[config.mk]
export PLATFORM = ihp-sg13g2
export DESIGN_NAME = switch_debounce_flat
export DESIGN_NICKNAME = d
export VERILOG_FILES = /design/src/rtl/switch_debounce_if.sv /design/src/rtl/switch_debounce.sv /design/src/flat_wrapper.sv
export SDC_FILE = /design/constraint.sdc
export NUM_CORES = 1
export LEC_CHECK = 0
export BUFFER_PORTS_ARGS = -buffer_cell sg13g2_buf_1
export CAP_MARGIN = 15
export CORE_UTILIZATION = 25
export DETAILED_ROUTE_END_ITERATION = 16
export GPL_TIMING_DRIVEN = 1
export MAX_ROUTING_LAYER = Metal4
export PLACE_DENSITY_LB_ADDON = 0.3
export SYNTH_ARGS = -nofsm -noshare
export SYNTH_HDL_FRONTEND = slang
export SYNTH_SLANG_ARGS = --single-unit
[constraint.sdc]
create_clock -name i_clock -period 1.2 [get_ports i_clock]
set_clock_uncertainty 0.2 [all_clocks]
set_input_delay 0.06 -clock i_clock [delete_from_list [all_inputs] [get_ports i_clock]]
set_output_delay 0.06 -clock i_clock [all_outputs]
set_load 0.005 [all_outputs]
[src/rtl/switch_debounce_if.sv]
// Switch bus between the raw slide-switch source and the debouncer.
// The master side drives enable and raw levels; the slave side returns clean levels and edge pulses.
interface switch_debounce_if #(
    parameter int NUM_SWITCHES = 2
);
    logic                    i_enable;
    logic [NUM_SWITCHES-1:0] i_switch;
    logic [NUM_SWITCHES-1:0] o_switch;
    logic [NUM_SWITCHES-1:0] o_rise;
    logic [NUM_SWITCHES-1:0] o_fall;

    modport master (
        output i_enable,
        output i_switch,
        input  o_switch,
        input  o_rise,
        input  o_fall
    );

    modport slave (
        input  i_enable,
        input  i_switch,
        output o_switch,
        output o_rise,
        output o_fall
    );
endinterface

[src/rtl/switch_debounce.sv]
// Per-channel synchroniser + stability counter + STABLE/COUNTING FSM; SWITCH_DEBOUNCE_EDGE_EN adds o_rise/o_fall pulses.
// Latency: a held level reaches o_switch on edge SYNC_STAGES+DEBOUNCE_CYCLES; pulses coincide with the new level.
// No backpressure: i_enable low freezes outputs and clears qualification, synchronisers keep running.
module switch_debounce #(
    parameter int NUM_SWITCHES    = 2,
    parameter int DEBOUNCE_CYCLES = 250000,
    parameter int SYNC_STAGES     = 2
) (
    input  logic               i_clock,
    input  logic               i_reset_n,
    switch_debounce_if.slave   sw_bus
);
    localparam int            CW      = $clog2(DEBOUNCE_CYCLES);
    localparam logic [CW-1:0] CNT_MAX = CW'(DEBOUNCE_CYCLES - 1);
    localparam logic [CW-1:0] CNT_ONE = CW'(1);

    typedef enum logic {
        STABLE   = 1'b0,
        COUNTING = 1'b1
    } state_t;

    logic [SYNC_STAGES-1:0]  sync_q  [NUM_SWITCHES];
    logic [NUM_SWITCHES-1:0] sync;
    state_t                  state_q [NUM_SWITCHES];
    state_t                  state_d [NUM_SWITCHES];
    logic [CW-1:0]           cnt_q   [NUM_SWITCHES];
    logic [CW-1:0]           cnt_d   [NUM_SWITCHES];
    logic [NUM_SWITCHES-1:0] level_q;
    logic [NUM_SWITCHES-1:0] level_d;

    always_ff @(posedge i_clock or negedge i_reset_n) begin
        if (!i_reset_n) begin
            for (int n = 0; n < NUM_SWITCHES; n++) begin
                sync_q[n] <= '0;
            end
        end else begin
            for (int n = 0; n < NUM_SWITCHES; n++) begin
                sync_q[n] <= {sync_q[n][SYNC_STAGES-2:0], sw_bus.i_switch[n]};
            end
        end
    end

    always_comb begin
        sync = '0;
        for (int n = 0; n < NUM_SWITCHES; n++) begin
            sync[n] = sync_q[n][SYNC_STAGES-1];
        end
    end

    always_ff @(posedge i_clock or negedge i_reset_n) begin
        if (!i_reset_n) begin
            level_q <= '0;
            for (int n = 0; n < NUM_SWITCHES; n++) begin
                state_q[n] <= STABLE;
                cnt_q[n]   <= '0;
            end
        end else begin
            level_q <= level_d;
            for (int n = 0; n < NUM_SWITCHES; n++) begin
                state_q[n] <= state_d[n];
                cnt_q[n]   <= cnt_d[n];
            end
        end
    end

    always_comb begin
        level_d = level_q;
        for (int n = 0; n < NUM_SWITCHES; n++) begin
            state_d[n] = state_q[n];
            cnt_d[n]   = cnt_q[n];
            if (!sw_bus.i_enable) begin
                state_d[n] = STABLE;
                cnt_d[n]   = '0;
            end else begin
                case (state_q[n])
                    STABLE: begin
                        cnt_d[n] = '0;
                        if (sync[n] != level_q[n]) begin
                            state_d[n] = COUNTING;
                            cnt_d[n]   = CNT_ONE;
                        end
                    end
                    COUNTING: begin
                        // Any bounce back to the current level restarts the full qualification.
                        if (sync[n] == level_q[n]) begin
                            state_d[n] = STABLE;
                            cnt_d[n]   = '0;
                        end else if (cnt_q[n] == CNT_MAX) begin
                            level_d[n] = ~level_q[n];
                            state_d[n] = STABLE;
                            cnt_d[n]   = '0;
                        end else begin
                            cnt_d[n] = cnt_q[n] + CNT_ONE;
                        end
                    end
                    default: begin
                        state_d[n] = STABLE;
                        cnt_d[n]   = '0;
                    end
                endcase
            end
        end
    end

    assign sw_bus.o_switch = level_q;

`ifdef SWITCH_DEBOUNCE_EDGE_EN
    logic [NUM_SWITCHES-1:0] rise_q;
    logic [NUM_SWITCHES-1:0] fall_q;

    // Registered alongside level_q so each pulse lines up with the first cycle of the new level.
    always_ff @(posedge i_clock or negedge i_reset_n) begin
        if (!i_reset_n) begin
            rise_q <= '0;
            fall_q <= '0;
        end else begin
            rise_q <= level_d & ~level_q;
            fall_q <= ~level_d & level_q;
        end
    end

    assign sw_bus.o_rise = rise_q;
    assign sw_bus.o_fall = fall_q;
`else
    assign sw_bus.o_rise = '0;
    assign sw_bus.o_fall = '0;
`endif

endmodule

[src/flat_wrapper.sv]
// flat-port wrapper written by rule: the top's interface ports become plain ports
module switch_debounce_flat 
#(
    parameter int NUM_SWITCHES    = 2,
    parameter int DEBOUNCE_CYCLES = 250000,
    parameter int SYNC_STAGES     = 2
)
  (i_clock, i_reset_n, sw_bus_i_enable, sw_bus_i_switch, sw_bus_o_switch, sw_bus_o_rise, sw_bus_o_fall);
  switch_debounce_if #(.NUM_SWITCHES(NUM_SWITCHES)) sw_bus_i ();
  input  logic i_clock;
  input  logic i_reset_n;
  input wire logic [$bits(sw_bus_i.i_enable)-1:0] sw_bus_i_enable;
  input wire logic [$bits(sw_bus_i.i_switch)-1:0] sw_bus_i_switch;
  output wire logic [$bits(sw_bus_i.o_switch)-1:0] sw_bus_o_switch;
  output wire logic [$bits(sw_bus_i.o_rise)-1:0] sw_bus_o_rise;
  output wire logic [$bits(sw_bus_i.o_fall)-1:0] sw_bus_o_fall;
  assign sw_bus_i.i_enable = sw_bus_i_enable;
  assign sw_bus_i.i_switch = sw_bus_i_switch;
  assign sw_bus_o_switch = sw_bus_i.o_switch;
  assign sw_bus_o_rise = sw_bus_i.o_rise;
  assign sw_bus_o_fall = sw_bus_i.o_fall;
  switch_debounce #(.NUM_SWITCHES(NUM_SWITCHES), .DEBOUNCE_CYCLES(DEBOUNCE_CYCLES), .SYNC_STAGES(SYNC_STAGES)) u_core (.i_clock(i_clock), .i_reset_n(i_reset_n), .sw_bus(sw_bus_i));
endmodule
==> results of run 1 <==
## report_power, final
group | switching (mW) | internal (mW) | total, mW
logic | 0.0408 | 0.0302 | 0.0710
registers | 0.00399 | 1.99 | 1.99
clock network | 0.357 | 0.314 | 0.672
## sequential cells by signal, indices dropped and copies added (netlist names)
name and count:
u_core.state_q 2, u_core.cnt_q 36, u_core.sync 2, u_core.sw_bus.o_switch 2
u_core.sync_q 2
## cells by family after synthesis
family	share of synthesized area, %
AO/OA/AOI/OAI	3.87
XOR/XNOR	9.60
buffers and inverters	3.69
flip-flops	52.8
multiplexers	1.82
other	0.178
AND/OR/NAND/NOR	28.0
## per-stage QoR
stage | setup WS, ns | std cells | hold slack [ns] | area, sq um
finish | -0.0752 | 342 | -0.000789 | 5360
global route | -0.143 | 342 | 0.00719 | 5360
CTS | -0.0559 | 330 | 0.00155 | 5050
detailed placement | -0.0453 | 305 | -0.0551 | 4680
global placement | -0.0650 | 305 | -0.0560 | 4680
floorplan | -0.00619 | 233 | -0.108 | 4130
## worst max-delay path, cell delays in order, from the launching register on
cell and delay (ns):
sg13g2_dfrbpq_1 0.19, sg13g2_nand4_1 0.12, sg13g2_buf_4 0.12, sg13g2_buf_1 0.09, sg13g2_buf_8 0.08, sg13g2_buf_8 0.07, sg13g2_nor4_2 0.16, sg13g2_xor2_1 0.13
## layer usage
layer   share of wire [%]  GRT usage, %  vias to the layer above
Metal1                  -             -                     1047
Metal5                  0             -                        -
Metal3                 45          6.74                       18
Metal2                 54          9.54                      892
Metal4               0.76             0                        0
## timing repair
item	CTS	global route
pin swaps	12	29
setup buffers	4	14
gates resized for setup	21	38
endpoints found under the setup margin	12	33
endpoints found under the hold margin	14	0
hold buffers	5	0
## worst max path at each step
stage	cells after the start	from	to	slack [ns]
after floorplan	4	u_core.cnt_q[7]$_DFF_PN0_	u_core.cnt_q[17]$_DFF_PN0_	-0.006
after global placement	4	u_core.cnt_q[29]$_DFF_PN0_	u_core.cnt_q[34]$_DFF_PN0_	-0.07
after detailed placement	5	u_core.cnt_q[3]$_DFF_PN0_	u_core.cnt_q[16]$_DFF_PN0_	-0.05
after CTS	5	u_core.cnt_q[3]$_DFF_PN0_	u_core.cnt_q[16]$_DFF_PN0_	-0.06
after global routing	5	u_core.cnt_q[1]$_DFF_PN0_	u_core.cnt_q[16]$_DFF_PN0_	-0.14
final	7	u_core.cnt_q[1]$_DFF_PN0_	u_core.sw_bus.o_switch[1]$_DFFE_PN0P_	-0.08
## area by class of cell
type                            instances  area, sq um
Clock buffer                           12          152
Clock inverter                          4         21.8
Fill cell                            1078        10500
Inverter                                7         38.1
Multi-Input combinational cell        167         1960
Sequential cell                        44         2190
Tie cell                                4         29.0
Timing Repair Buffer                  104          974
## cells in the final DEF, fill, tap and decap left out, types with 2 or more instances in the layout
cell	count
sg13g2_a21oi_1	3
sg13g2_a21oi_2	7
sg13g2_and2_1	5
sg13g2_and4_1	4
sg13g2_and4_2	2
sg13g2_buf_1	77
sg13g2_buf_2	13
sg13g2_buf_4	14
sg13g2_buf_8	7
sg13g2_dfrbpq_1	27
sg13g2_dfrbpq_2	17
sg13g2_dlygate4sd3_1	5
sg13g2_inv_1	11
sg13g2_mux2_1	3
sg13g2_nand2_1	9
sg13g2_nand2_2	3
sg13g2_nand2b_1	2
sg13g2_nand3_1	12
sg13g2_nand4_1	12
sg13g2_nor2_1	29
sg13g2_nor2_2	4
sg13g2_nor2b_1	5
sg13g2_nor3_1	5
sg13g2_nor3_2	5
sg13g2_nor4_2	12
sg13g2_o21ai_1	6
sg13g2_or2_1	2
sg13g2_or4_1	2
sg13g2_tielo	4
sg13g2_xnor2_1	13
sg13g2_xor2_1	14
==> impl_results.html, run 1 <==
<table>
<tr><th>Metric</th><th>Value</th></tr>
<tr><th colspan="2">Run status</th></tr>
<tr><td>Run status</td><td>complete, but fails checks</td></tr>
<tr><td>Failing checks</td><td>negative hold slack, negative setup slack</td></tr>
<tr><th colspan="2">Clocking</th></tr>
<tr><td>CTS tree</td><td>done</td></tr>
<tr><td>Number of buffers added by the clock tree synthesis step</td><td>9</td></tr>
<tr><td>Number of H-tree branching levels</td><td>3</td></tr>
<tr><td>Clock slew seen by the registers of the worst setup and hold paths</td><td>about 0.050 ns</td></tr>
<tr><td>Buffer depth of the longest clock path</td><td>2</td></tr>
<tr><td>Clock root buffer master</td><td>sg13g2_buf_4</td></tr>
<tr><td># clock sinks</td><td>44</td></tr>
<tr><td>Clock latency at the later pin of the worst-skew pair</td><td>roughly 0.24 ns</td></tr>
<tr><th colspan="2">Place</th></tr>
<tr><td>HPWL after detailed placement</td><td>roughly 5200 um</td></tr>
<tr><td>Count of buffers inserted at the top-level ports</td><td>6</td></tr>
<tr><td>Placer's final routability congestion estimate</td><td>~0.6</td></tr>
<tr><th colspan="2">STA</th></tr>
<tr><td>Slew Limit Headroom</td><td>90.6%</td></tr>
<tr><td>Clock period minus worst slack</td><td>1.28 ns</td></tr>
<tr><td>Final-report hold violation count</td><td>1</td></tr>
<tr><td>Final number of max-transition violations</td><td>0</td></tr>
<tr><td>Highest attainable clock frequency</td><td>784 MHz</td></tr>
<tr><td>Final Cycle Share</td><td>106%</td></tr>
<tr><td>Final total negative setup slack</td><td>-0.505 ns</td></tr>
<tr><td>Worst hold margin</td><td>-0.000789 ns</td></tr>
<tr><td>Final setup violation count</td><td>15</td></tr>
<tr><td>Max-fanout violation count</td><td>0</td></tr>
<tr><td>Slew @ Worst Pin</td><td>about 0.24 ns</td></tr>
<tr><td>Post-layout worst setup margin</td><td>-0.0752 ns</td></tr>
<tr><td>Unrepaired setup endpoints after global routing</td><td>true</td></tr>
<tr><th colspan="2">Routing</th></tr>
<tr><td>Wire length per cell after detailed routing</td><td>21.6 um</td></tr>
<tr><td>Number of design-rule violations left by the first detailed-router iteration</td><td>slightly above 90</td></tr>
<tr><td>Antenna Violating Nets Remaining</td><td>0</td></tr>
<tr><td>TritonRoute pass-1 iters</td><td>4</td></tr>
<tr><td>Via density</td><td>approximately 5.7</td></tr>
<tr><td>Metal4 Wirelength</td><td>about 56 um</td></tr>
<tr><td>Routed via count</td><td>approximately 2,000</td></tr>
<tr><td>DRC violations left</td><td>0</td></tr>
<tr><td>Metal3 WL post-DR</td><td>3350 um</td></tr>
<tr><td>Sum of routed wire length over all layers</td><td>7400 um</td></tr>
<tr><td>Routed length on Metal2</td><td>approximately 4000 um</td></tr>
<tr><th colspan="2">Power</th></tr>
<tr><td>Maximum vdd drop</td><td>slightly above 0.01 V</td></tr>
<tr><td>Tot Pwr</td><td>around 2.7 mW</td></tr>
<tr><td>Pwr per Cell Area</td><td>slightly above 500 mW/mm^2</td></tr>
<tr><td>Static power due to leakage</td><td>between 600 and 700 nW</td></tr>
<tr><th colspan="2">Synthesis</th></tr>
<tr><td>Post-synth design cell area</td><td>around 0.004 sq mm</td></tr>
<tr><td>Fraction of post-synthesis cell area in the top cell type by area</td><td>between 50% and 60%</td></tr>
<tr><td>Post-Syn Instances</td><td>230</td></tr>
<tr><td>Leading cell type by number of instances after synthesis</td><td>sg13g2_dfrbpq_1</td></tr>
<tr><td>Cell type with the largest total area after synthesis</td><td>sg13g2_dfrbpq_1</td></tr>
<tr><td>Count of yosys warnings during synthesis</td><td>1</td></tr>
<tr><td>Count of state elements after synthesis</td><td>44</td></tr>
<tr><td>Top area cells in the synthesized netlist</td><td>sg13g2_dfrbpq_1 (53%), sg13g2_nor2_1 (5.9%), sg13g2_xor2_1 (5.0%)</td></tr>
<tr><td>Sequential share of the synthesized area</td><td>a little over half</td></tr>
<tr><td>Main flop type after synthesis</td><td>sg13g2_dfrbpq_1</td></tr>
<tr><td>Top cells by instance count after synthesis</td><td>sg13g2_dfrbpq_1 (44), sg13g2_nor2_1 (33), sg13g2_xor2_1 (14), sg13g2_xnor2_1 (13)</td></tr>
<tr><td>Average instance area after synthesis</td><td>~18 sq um</td></tr>
<tr><td>Count of different cell masters after synthesis</td><td>32</td></tr>
<tr><th colspan="2">Finish</th></tr>
<tr><td>Number of diodes added for antenna fixing</td><td>0</td></tr>
<tr><td>Number of nets in the layout</td><td>342</td></tr>
<tr><td>Ratio of cells with drive above 1 in the final layout</td><td>between 20% and 30%</td></tr>
<tr><td>Layout Utilization</td><td>approximately a third</td></tr>
<tr><td>Area growth from synthesis to final layout</td><td>31.4%</td></tr>
<tr><th colspan="2">GRT</th></tr>
<tr><td>Total global routing track utilization</td><td>under 10%</td></tr>
<tr><td>Maximum number of pins on one net before global-route repair</td><td>9</td></tr>
<tr><td>Wire length of the first global-routing pass</td><td>between 10,000 and 15,000 um</td></tr>
<tr><td>Antenna violations before repair</td><td>0</td></tr>
<tr><td>Total global routing overflow</td><td>0</td></tr>
<tr><td>Vias in the first global route</td><td>~2,100</td></tr>
<tr><th colspan="2">Hold path</th></tr>
<tr><td>Worst min-delay path class</td><td>flip-flop to flip-flop</td></tr>
<tr><td>Number of instances on the worst hold path</td><td>0</td></tr>
<tr><td>Worst Hold Path EP</td><td>u_core.sync[0]$_DFF_PN0_</td></tr>
<tr><td>Start point of the worst hold path</td><td>u_core.sync_q[2]$_DFF_PN0_</td></tr>
<tr><th colspan="2">Floorplan</th></tr>
<tr><td>Die Outline Area</td><td>0.0265 sq mm</td></tr>
<tr><td>Std-Cell Rows</td><td>33</td></tr>
<tr><td>Standard cell core area</td><td>approximately 0.016 sq mm</td></tr>
<tr><td>Number of well taps</td><td>0</td></tr>
<tr><td>Die width</td><td>between 150 and 200 um</td></tr>
<tr><td>Effective utilization at floorplan</td><td>25.7%</td></tr>
<tr><td>Die height</td><td>about 160 um</td></tr>
<tr><td>Io pins</td><td>11</td></tr>
<tr><th colspan="2">Setup path</th></tr>
<tr><td>Maximum fanout along the worst path</td><td>5</td></tr>
<tr><td>Startpoint-to-endpoint class of the critical path</td><td>flip-flop to flip-flop</td></tr>
<tr><td>Kind of launch point of the worst setup path</td><td>flip-flop</td></tr>
<tr><td>Startpoint of the worst register-to-register path</td><td>u_core.cnt_q[1]$_DFF_PN0_</td></tr>
<tr><td>Reg2Reg Depth</td><td>7</td></tr>
<tr><td>RR Endpoint</td><td>u_core.sw_bus.o_switch[1]$_DFFE_PN0P_</td></tr>
<tr><td>Critical path data required time</td><td>between 1 and 1.5 ns</td></tr>
<tr><td>Arrival time of the worst setup path</td><td>1.19 ns</td></tr>
<tr><td>Endpoint type of the worst setup path</td><td>flip-flop</td></tr>
<tr><td>Register-to-Register Setup Slack</td><td>-0.08 ns</td></tr>
<tr><th colspan="2">Flow run</th></tr>
<tr><td>Maximum Capacitance Violations</td><td>0</td></tr>
</table>
No activity file was read; power rests on OpenSTA's default activity.
==> run 2, diff against run 1 <==
--- a/config.mk
+++ b/config.mk
@@ -5,13 +5,14 @@
 export SDC_FILE = /design/constraint.sdc
 export NUM_CORES = 1
 export LEC_CHECK = 0
+export ABC_AREA = 1
 export BUFFER_PORTS_ARGS = -buffer_cell sg13g2_buf_1
 export CAP_MARGIN = 15
 export CORE_UTILIZATION = 25
 export DETAILED_ROUTE_END_ITERATION = 16
 export GPL_TIMING_DRIVEN = 1
 export MAX_ROUTING_LAYER = Metal4
-export PLACE_DENSITY_LB_ADDON = 0.3
+export PLACE_DENSITY_LB_ADDON = 0.12
 export SYNTH_ARGS = -nofsm -noshare
 export SYNTH_HDL_FRONTEND = slang
 export SYNTH_SLANG_ARGS = --single-unit
==> run 2 against run 1 <==
The run still ends with negative hold slack, negative setup slack unresolved. Non-clock buffer count is 9 higher. Combinational power is 6.6% higher. Die area is 8.1% lower.
==> impl_results.html, run 2 <==
<table>
<tr><th>Metric</th><th>Value</th></tr>
<tr><th colspan="2">Run status</th></tr>
<tr><td>Run status</td><td>complete, but fails checks</td></tr>
<tr><td>Failing checks</td><td>negative hold slack, negative setup slack</td></tr>
<tr><th colspan="2">Hold path</th></tr>
<tr><td>Start point of the worst hold path</td><td>sw_bus_i_enable</td></tr>
<tr><td>Worst Hold Path EP</td><td>u_core.cnt_q[18]$_DFF_PN0_</td></tr>
<tr><td>Worst min-delay path class</td><td>input pin to flip-flop</td></tr>
<tr><td>Number of instances on the worst hold path</td><td>6</td></tr>
<tr><th colspan="2">Finish</th></tr>
<tr><td>Number of nets in the layout</td><td>~350</td></tr>
<tr><td>Filler cell count</td><td>955</td></tr>
<tr><td>Layout Utilization</td><td>36.0%</td></tr>
<tr><td>Flip-flop and latch area</td><td>between 0.002 and 0.0025 sq mm</td></tr>
<tr><td>Most frequent cells in the layout</td><td>sg13g2_buf_1 (87), sg13g2_dfrbpq_1 (36), sg13g2_inv_1 (30), sg13g2_nor2_1 (29), sg13g2_nor3_2 (20)</td></tr>
<tr><td>Number of diodes added for antenna fixing</td><td>0</td></tr>
<tr><td>Area growth from synthesis to final layout</td><td>38.6%</td></tr>
<tr><td>Reg with most FFs</td><td>u_core.cnt_q</td></tr>
<tr><td>Most frequent standard cell in the layout excluding fill and tap cells</td><td>sg13g2_buf_1</td></tr>
<tr><td>Multi-input gate area in the final layout</td><td>0.00145 sq mm</td></tr>
<tr><td>Ratio of cells with drive above 1 in the final layout</td><td>between 30% and 40%</td></tr>
<tr><td>Largest register FFs</td><td>36</td></tr>
<tr><th colspan="2">Power</th></tr>
<tr><td>Tot Pwr</td><td>about 2.7 mW</td></tr>
<tr><td>Part of the power in the clock network</td><td>24.7%</td></tr>
<tr><td>Maximum vdd drop</td><td>0.00651 V</td></tr>
<tr><td>Int Power</td><td>around 2.3 mW</td></tr>
<tr><td>Reported net switching power</td><td>a little over 0.4 mW</td></tr>
<tr><td>Fraction of power spent switching nets</td><td>between 10% and 20%</td></tr>
<tr><td>Pwr per Cell Area</td><td>about 540 mW/mm^2</td></tr>
<tr><td>Static power due to leakage</td><td>between 500 and 600 nW</td></tr>
<tr><td>Portion of total power attributed to combinational logic</td><td>under 10%</td></tr>
<tr><td>Sequential share of power</td><td>between 70 and 80%</td></tr>
<tr><th colspan="2">GRT</th></tr>
<tr><td>Total global routing track utilization</td><td>~5.6%</td></tr>
<tr><td>Wire length of the first global-routing pass</td><td>about 11,000 um</td></tr>
<tr><td>Vias in the first global route</td><td>just under 2,000</td></tr>
<tr><td>Antenna violations before repair</td><td>0</td></tr>
<tr><td>Total global routing overflow</td><td>0</td></tr>
<tr><td>Maximum number of pins on one net before global-route repair</td><td>9</td></tr>
<tr><th colspan="2">Routing</th></tr>
<tr><td>DRC violations left</td><td>0</td></tr>
<tr><td>Sum of routed wire length over all layers</td><td>approximately 6300 um</td></tr>
<tr><td>Metal4 Wirelength</td><td>roughly 2 um</td></tr>
<tr><td>Antenna Violating Nets Remaining</td><td>0</td></tr>
<tr><td>Routed via count</td><td>approximately 1,700</td></tr>
<tr><td>TritonRoute pass-1 iters</td><td>4</td></tr>
<tr><td>Via density</td><td>between 4 and 5</td></tr>
<tr><td>Number of design-rule violations left by the first detailed-router iteration</td><td>34</td></tr>
<tr><td>Wire length per cell after detailed routing</td><td>approximately 18 um</td></tr>
<tr><td>Routed length on Metal2</td><td>roughly 3400 um</td></tr>
<tr><td>Metal3 WL post-DR</td><td>approximately 2900 um</td></tr>
<tr><th colspan="2">Clocking</th></tr>
<tr><td>Clock root buffer master</td><td>sg13g2_buf_4</td></tr>
<tr><td>Number of H-tree branching levels</td><td>3</td></tr>
<tr><td>Hold-fix buffers, CTS</td><td>3</td></tr>
<tr><td>CTS tree</td><td>done</td></tr>
<tr><td># clock sinks</td><td>44</td></tr>
<tr><td>Buffer depth of the longest clock path</td><td>2</td></tr>
<tr><td>Clock latency at the later pin of the worst-skew pair</td><td>approximately 0.24 ns</td></tr>
<tr><td>Number of buffers added by the clock tree synthesis step</td><td>9</td></tr>
<tr><td>Clock slew seen by the registers of the worst setup and hold paths</td><td>0.05 ns</td></tr>
<tr><th colspan="2">Floorplan</th></tr>
<tr><td>Std-Cell Rows</td><td>31</td></tr>
<tr><td>Io pins</td><td>11</td></tr>
<tr><td>Die height</td><td>about 160 um</td></tr>
<tr><td>Die width</td><td>~160 um</td></tr>
<tr><td>Standard cell core area</td><td>0.0141 sq mm</td></tr>
<tr><td>Number of well taps</td><td>0</td></tr>
<tr><td>Effective utilization at floorplan</td><td>about a quarter</td></tr>
<tr><td>Die Outline Area</td><td>between 0.02 and 0.025 sq mm</td></tr>
<tr><th colspan="2">Setup path</th></tr>
<tr><td>Maximum fanout along the worst path</td><td>4</td></tr>
<tr><td>Cells along the critical path</td><td>inv_8 &gt; nor3_2 &gt; nand4_1 &gt; nor3_2 &gt; nand4_1 &gt; nor3_2 &gt; buf_1 &gt; buf_1 &gt; nor2_2 &gt; nor3_2</td></tr>
<tr><td>Reg2Reg Depth</td><td>10</td></tr>
<tr><td>Kind of launch point of the worst setup path</td><td>flip-flop</td></tr>
<tr><td>RR Endpoint</td><td>u_core.cnt_q[14]$_DFF_PN0_</td></tr>
<tr><td>Register-to-Register Setup Slack</td><td>-0.39 ns</td></tr>
<tr><td>Worst path max stage delay</td><td>about 0.22 ns</td></tr>
<tr><td>Endpoint type of the worst setup path</td><td>flip-flop</td></tr>
<tr><td>Critical path data required time</td><td>approximately 1.1 ns</td></tr>
<tr><td>Startpoint of the worst register-to-register path</td><td>u_core.cnt_q[2]$_DFF_PN0_</td></tr>
<tr><td>Startpoint-to-endpoint class of the critical path</td><td>flip-flop to flip-flop</td></tr>
<tr><td>Arrival time of the worst setup path</td><td>1.50 ns</td></tr>
<tr><td>Cell with the largest stage delay on the worst path</td><td>sg13g2_dfrbpq_2</td></tr>
<tr><td>Cell with the most instances on the worst path</td><td>sg13g2_nor3_2</td></tr>
<tr><th colspan="2">STA</th></tr>
<tr><td>Final number of max-transition violations</td><td>0</td></tr>
<tr><td>Max-fanout violation count</td><td>0</td></tr>
<tr><td>Final Cycle Share</td><td>132%</td></tr>
<tr><td>Slew Limit Headroom</td><td>around 91%</td></tr>
<tr><td>Clock period minus worst slack</td><td>around 1.6 ns</td></tr>
<tr><td>Highest attainable clock frequency</td><td>629 MHz</td></tr>
<tr><td>Final-report hold violation count</td><td>4</td></tr>
<tr><td>Worst hold margin</td><td>-0.0532 ns</td></tr>
<tr><td>Unrepaired setup endpoints after global routing</td><td>true</td></tr>
<tr><td>Post-layout worst setup margin</td><td>-0.390 ns</td></tr>
<tr><td>Final setup violation count</td><td>27</td></tr>
<tr><td>Slew @ Worst Pin</td><td>between 0.2 and 0.25 ns</td></tr>
<tr><th colspan="2">Place</th></tr>
<tr><td>Placer's final routability congestion estimate</td><td>around 0.56</td></tr>
<tr><td>Count of buffers inserted at the top-level ports</td><td>6</td></tr>
<tr><td>HPWL after detailed placement</td><td>approximately 4500 um</td></tr>
<tr><th colspan="2">Synthesis</th></tr>
<tr><td>Top cells by instance count after synthesis</td><td>sg13g2_nor2_1 (45), sg13g2_dfrbpq_1 (44), sg13g2_inv_1 (37), sg13g2_nor3_1 (29), sg13g2_nand2_1 (14)</td></tr>
<tr><td>Top area cells in the synthesized netlist</td><td>sg13g2_dfrbpq_1 (59%), sg13g2_nor2_1 (8.9%), sg13g2_nor3_1 (7.2%)</td></tr>
<tr><td>Main flop type after synthesis</td><td>sg13g2_dfrbpq_1</td></tr>
<tr><td>Count of different cell masters after synthesis</td><td>23</td></tr>
<tr><td>Leading cell type by number of instances after synthesis</td><td>sg13g2_nor2_1</td></tr>
<tr><td>Average instance area after synthesis</td><td>16.2 sq um</td></tr>
<tr><td>Cell type with the largest total area after synthesis</td><td>sg13g2_dfrbpq_1</td></tr>
<tr><td>Post-Syn Instances</td><td>around 230</td></tr>
<tr><td>Sequential share of the synthesized area</td><td>around 59%</td></tr>
<tr><td>Count of state elements after synthesis</td><td>44</td></tr>
<tr><td>Post-synth design cell area</td><td>between 0.003 and 0.004 sq mm</td></tr>
<tr><td>Count of yosys warnings during synthesis</td><td>1</td></tr>
<tr><td>Fraction of post-synthesis cell area in the top cell type by area</td><td>58.8%</td></tr>
<tr><th colspan="2">Flow run</th></tr>
<tr><td>Maximum Capacitance Violations</td><td>0</td></tr>
</table>
-- run 2: critical path: cells and delay by family, from the launching register on --
family,cells,cell delay (ns)
AND/OR/NAND/NOR,7,0.82
buffers and inverters,3,0.21
flip-flops,1,0.22
-- run 2: layer usage --
layer	global-route usage [%]	up-vias	part of all wire, %
Metal2	9.53	708	54
Metal4	0	0	0.032
Metal5	-	-	0
Metal1	-	1004	-
Metal3	6.84	2	46
-- run 2: how the worst max path moves through the flow --
stage | from | end | slack [ns] | depth (start not counted)
2_1_floorplan | u_core.cnt_q[2]$_DFF_PN0_ | u_core.cnt_q[15]$_DFF_PN0_ | -0.37 | 10
6_report | u_core.cnt_q[2]$_DFF_PN0_ | u_core.cnt_q[14]$_DFF_PN0_ | -0.39 | 10
5_1_grt | u_core.cnt_q[1]$_DFF_PN0_ | u_core.cnt_q[16]$_DFF_PN0_ | -0.54 | 10
4_1_cts | u_core.cnt_q[2]$_DFF_PN0_ | u_core.cnt_q[16]$_DFF_PN0_ | -0.40 | 10
3_3_place_gp | u_core.cnt_q[1]$_DFF_PN0_ | u_core.cnt_q[16]$_DFF_PN0_ | -0.40 | 10
3_5_place_dp | u_core.cnt_q[1]$_DFF_PN0_ | u_core.cnt_q[16]$_DFF_PN0_ | -0.40 | 10
-- run 2: logic make-up after synthesis --
logic type	share of synthesized area [%]
buffers and inverters	7.38
other	0.198
DFF	58.8
and+or+nand+nor	30.1
AOI/OAI and AO/OA	2.72
xor gates and xnor gates	0.792
-- run 2: power groups by stage --
| stage | Clock (mW) | Sequential [mW] | Combinational (mW) |
|---|---|---|---|
| finish | 0.674 | 1.98 | 0.0757 |
| CTS | 0.709 | 1.98 | 0.0728 |
| global route | 0.781 | 1.98 | 0.0856 |
| detailed placement | 0 | 2.01 | 0.0627 |
| global placement | 0 | 2.01 | 0.0635 |
| floorplan | 0 | 2.01 | 0.0169 |
-- run 2: through the flow --
step / TNS (ns) / hold slack [ns] / setup WS [ns] / instance area [sq um] / std cells
finish: -4.64 / -0.0532 / -0.390 / 5080 / 352
global route: -8.08 / -0.0559 / -0.537 / 5080 / 352
CTS: -5.49 / -0.0657 / -0.399 / 4830 / 346
detailed placement: -5.12 / -0.0552 / -0.399 / 4340 / 311
global placement: -4.98 / -0.0546 / -0.401 / 4340 / 311
floorplan: -3.72 / -0.108 / -0.371 / 3690 / 229
-- run 2: layout make-up --
type	instances	area share, %
tie cells	4	0.572
clock buffers	12	3.00
multi-input cells	136	28.6
clock inverters	4	0.429
repair buffers	113	19.7
inverters	39	4.93
flip-flops and latches	44	42.7
-- run 2: timing repair --
| action | CTS | global route |
|---|---|---|
| setup endpoints to repair | 25 | 38 |
| pin swaps | 9 | 18 |
| setup buffers | 39 | 17 |
| endpoints found under the hold margin | 8 | 4 |
| resized for setup | 37 | 51 |
==> run 3, diff against run 2 <==
--- a/config.mk
+++ b/config.mk
@@ -8,7 +8,7 @@
 export ABC_AREA = 1
 export BUFFER_PORTS_ARGS = -buffer_cell sg13g2_buf_1
 export CAP_MARGIN = 15
-export CORE_UTILIZATION = 25
+export CORE_UTILIZATION = 30
 export DETAILED_ROUTE_END_ITERATION = 16
 export GPL_TIMING_DRIVEN = 1
 export MAX_ROUTING_LAYER = Metal4
==> run 3 against run 2 <==
The run still ends with negative hold slack, negative setup slack unresolved. Worst setup slack better by 0.0080 ns. Clock power decreased by 8.0%. Utilization grew 6.1 points. Sequential share of layout area is 1.6 points higher. Combinational power fell by 8.3%. Sequential power about the same. Count of clock-buffer cells in the layout shrank 3. Sequential cell count stayed put. Largest cell class unchanged.
==> impl_results.html, run 3 (synthesized netlist as in run 2, its figures left out) <==
<table>
<tr><th>Metric</th><th>Value</th></tr>
<tr><th colspan="2">Run status</th></tr>
<tr><td>Run status</td><td>complete, but fails checks</td></tr>
<tr><td>Failing checks</td><td>negative hold slack, negative setup slack</td></tr>
<tr><th colspan="2">STA</th></tr>
<tr><td>Final setup violation count</td><td>20</td></tr>
<tr><td>Highest attainable clock frequency</td><td>between 600 and 700 MHz</td></tr>
<tr><td>Post-layout worst setup margin</td><td>-0.382 ns</td></tr>
<tr><td>Final number of max-transition violations</td><td>0</td></tr>
<tr><td>Slew Limit Headroom</td><td>approximately nine tenths</td></tr>
<tr><td>Final-report hold violation count</td><td>4</td></tr>
<tr><td>Final Cycle Share</td><td>132%</td></tr>
<tr><td>Max-fanout violation count</td><td>0</td></tr>
<tr><td>Unrepaired setup endpoints after global routing</td><td>true</td></tr>
<tr><td>Slew @ Worst Pin</td><td>0.209 ns</td></tr>
<tr><td>Clock period minus worst slack</td><td>around 1.6 ns</td></tr>
<tr><td>Worst hold margin</td><td>-0.0385 ns</td></tr>
<tr><th colspan="2">GRT</th></tr>
<tr><td>Layer with the highest usage after global routing</td><td>Metal2</td></tr>
<tr><td>Wire length of the first global-routing pass</td><td>9860 um</td></tr>
<tr><td>Fraction of Metal2 tracks used by global routing</td><td>under 10%</td></tr>
<tr><td>Total global routing overflow</td><td>0</td></tr>
<tr><td>Metal4 Use GR</td><td>0%</td></tr>
<tr><td>Maximum number of pins on one net before global-route repair</td><td>9</td></tr>
<tr><td>Antenna violations before repair</td><td>0</td></tr>
<tr><td>Vias in the first global route</td><td>between 1,500 and 2,000</td></tr>
<tr><td>Total global routing track utilization</td><td>about 5.7%</td></tr>
<tr><td>Metal3 usage</td><td>under 10%</td></tr>
<tr><th colspan="2">Floorplan</th></tr>
<tr><td>Standard cell core area</td><td>between 0.01 and 0.015 sq mm</td></tr>
<tr><td>Die Outline Area</td><td>~0.021 sq mm</td></tr>
<tr><td>Io pins</td><td>11</td></tr>
<tr><td>Die width</td><td>~150 um</td></tr>
<tr><td>Number of well taps</td><td>0</td></tr>
<tr><td>Die height</td><td>146 um</td></tr>
<tr><td>Std-Cell Rows</td><td>28</td></tr>
<tr><td>Effective utilization at floorplan</td><td>between 30% and 40%</td></tr>
<tr><th colspan="2">Finish</th></tr>
<tr><td>Ratio of cells with drive above 1 in the final layout</td><td>between 20% and 30%</td></tr>
<tr><td>Most frequent standard cell in the layout excluding fill and tap cells</td><td>sg13g2_buf_1</td></tr>
<tr><td>Largest register FFs</td><td>36</td></tr>
<tr><td>Filler cell count</td><td>about 740</td></tr>
<tr><td>Post-layout instance area</td><td>between 0.004 and 0.005 sq mm</td></tr>
<tr><td>Area growth from synthesis to final layout</td><td>33.6%</td></tr>
<tr><td>Most frequent cells in the layout</td><td>sg13g2_buf_1 (74), sg13g2_dfrbpq_1 (37), sg13g2_inv_1 (32), sg13g2_nor2_1 (30), sg13g2_nor3_2 (19)</td></tr>
<tr><td>Number of diodes added for antenna fixing</td><td>0</td></tr>
<tr><td>Number of nets in the layout</td><td>340</td></tr>
<tr><td>Reg with most FFs</td><td>u_core.cnt_q</td></tr>
<tr><th colspan="2">Place</th></tr>
<tr><td>Placer's final routability congestion estimate</td><td>0.557</td></tr>
<tr><td>HPWL after detailed placement</td><td>approximately 4300 um</td></tr>
<tr><td>Worst slack at placement</td><td>-0.387 ns</td></tr>
<tr><td>Count of buffers inserted at the top-level ports</td><td>6</td></tr>
<tr><td>Post-detailed-placement cell area</td><td>about 0.0043 sq mm</td></tr>
<tr><th colspan="2">Power</th></tr>
<tr><td>Sequential share of power</td><td>74.2%</td></tr>
<tr><td>Int Power</td><td>~2.3 mW</td></tr>
<tr><td>Reported net switching power</td><td>0.379 mW</td></tr>
<tr><td>Part of the power in the clock network</td><td>a little under a quarter</td></tr>
<tr><td>Static power due to leakage</td><td>between 400 and 500 nW</td></tr>
<tr><td>Maximum vdd drop</td><td>slightly above 0.005 V</td></tr>
<tr><td>Fraction of power spent switching nets</td><td>roughly 14%</td></tr>
<tr><td>Pwr per Cell Area</td><td>between 500 and 600 mW/mm^2</td></tr>
<tr><td>Tot Pwr</td><td>~2.7 mW</td></tr>
<tr><td>Portion of total power attributed to combinational logic</td><td>2.6%</td></tr>
<tr><th colspan="2">Clocking</th></tr>
<tr><td>Number of H-tree branching levels</td><td>3</td></tr>
<tr><td>Buffer depth of the longest clock path</td><td>2</td></tr>
<tr><td>Clock slew seen by the registers of the worst setup and hold paths</td><td>0.05 ns</td></tr>
<tr><td># clock sinks</td><td>44</td></tr>
<tr><td>CTS tree</td><td>done</td></tr>
<tr><td>Hold-fix buffers, CTS</td><td>4</td></tr>
<tr><td>Number of buffers added by the clock tree synthesis step</td><td>9</td></tr>
<tr><td>Clock root buffer master</td><td>sg13g2_buf_4</td></tr>
<tr><td>Clock latency at the later pin of the worst-skew pair</td><td>between 0.2 and 0.25 ns</td></tr>
<tr><th colspan="2">Setup path</th></tr>
<tr><td>Startpoint-to-endpoint class of the critical path</td><td>flip-flop to flip-flop</td></tr>
<tr><td>Critical path data required time</td><td>around 1.1 ns</td></tr>
<tr><td>Reg2Reg Depth</td><td>10</td></tr>
<tr><td>Endpoint type of the worst setup path</td><td>flip-flop</td></tr>
<tr><td>Maximum fanout along the worst path</td><td>5</td></tr>
<tr><td>Arrival time of the worst setup path</td><td>1.49 ns</td></tr>
<tr><td>Kind of launch point of the worst setup path</td><td>flip-flop</td></tr>
<tr><th colspan="2">Routing</th></tr>
<tr><td>DRC violations left</td><td>0</td></tr>
<tr><td>Via density</td><td>a little under 5</td></tr>
<tr><td>Antenna Violating Nets Remaining</td><td>0</td></tr>
<tr><td>Routed via count</td><td>1,673</td></tr>
<tr><td>Sum of routed wire length over all layers</td><td>between 6000 and 7000 um</td></tr>
<tr><td>TritonRoute pass-1 iters</td><td>4</td></tr>
<tr><td>Wire length per cell after detailed routing</td><td>around 18 um</td></tr>
<tr><td>Number of design-rule violations left by the first detailed-router iteration</td><td>78</td></tr>
<tr><th colspan="2">Flow run</th></tr>
<tr><td>Maximum Capacitance Violations</td><td>0</td></tr>
<tr><th colspan="2">Hold path</th></tr>
<tr><td>Worst min-delay path class</td><td>input pin to flip-flop</td></tr>
<tr><td>Number of instances on the worst hold path</td><td>6</td></tr>
</table>
[run 3: changes by cell type in the layout (fill, tap and decap cells not counted), sizes merged]
cell / delta
buf: -16
dlygate4sd3: +1
[run 3: final timing paths]
path / to / startpoint / slack (ns)
max in group asynchronous: u_core.cnt_q[13]$_DFF_PN0_ / i_reset_n / 0.20
max: u_core.cnt_q[16]$_DFF_PN0_ / u_core.cnt_q[2]$_DFF_PN0_ / -0.38
min in group asynchronous: u_core.sync[0]$_DFF_PN0_ / i_reset_n / 0.30
max reg2reg: u_core.cnt_q[16]$_DFF_PN0_ / u_core.cnt_q[2]$_DFF_PN0_ / -0.38
min reg2reg: u_core.sync[0]$_DFF_PN0_ / u_core.sync_q[2]$_DFF_PN0_ / 0.02
min: u_core.cnt_q[0]$_DFF_PN0_ / sw_bus_i_enable / -0.04
[run 3: timing repair]
item                                    CTS  global route
gates resized for setup                  25            47
hold endpoints to repair                  8             4
gates cloned                              0             0
setup buffers                            12            10
endpoints found under the setup margin   27            38
pin swaps                                 7            16
[run 3: routing by layer]
metal / part of all wire, % / routed length, um
Metal3: 46 / 2750
Metal5: 0 / 0
Metal4: 1.1 / 65
Metal2: 53 / 3190
[run 3: cell type report]
cell class	instances	area, sq um	share of cell area [%]
sequential	44	2170	44.3
clock buffer	9	131	2.67
clock inverter	4	21.8	0.445
inverter	39	247	5.04
multi-input combinational	136	1440	29.4
tie	4	29.0	0.593
timing repair buffer	101	856	17.5
[run 3: power by group through the flow]
stage / clock network (mW) / logic, mW / registers [mW]
final: 0.620 / 0.0694 / 1.98
after global routing: 0.701 / 0.0784 / 1.98
after CTS: 0.639 / 0.0659 / 1.98
after detailed placement: 0 / 0.0559 / 2.01
after global placement: 0 / 0.0565 / 2.01
after floorplan: 0 / 0.0169 / 2.01
[run 3: worst max-delay path, cell delays in order (launching register included)]
cell,delay [ns]
sg13g2_dfrbpq_2,0.22
sg13g2_inv_8,0.03
sg13g2_nor3_2,0.11
sg13g2_nand4_1,0.16
sg13g2_nor3_2,0.12
sg13g2_nand4_1,0.16
sg13g2_nor3_2,0.18
sg13g2_inv_2,0.06
sg13g2_nor2b_2,0.09
sg13g2_a21oi_2,0.08
sg13g2_nor2_2,0.05
[run 3: stage by stage]
step / instances / hold WS, ns / setup TNS, ns / util (%)
final: 337 / -0.0385 / -4.48 / 42.1
after global routing: 337 / -0.0331 / -7.46 / 42.1
after CTS: 333 / -0.0615 / -4.73 / 39.9
after detailed placement: 308 / -0.0560 / -4.90 / 36.8
after global placement: 308 / -0.0536 / -4.78 / 36.8
after floorplan: 229 / -0.108 / -3.72 / -
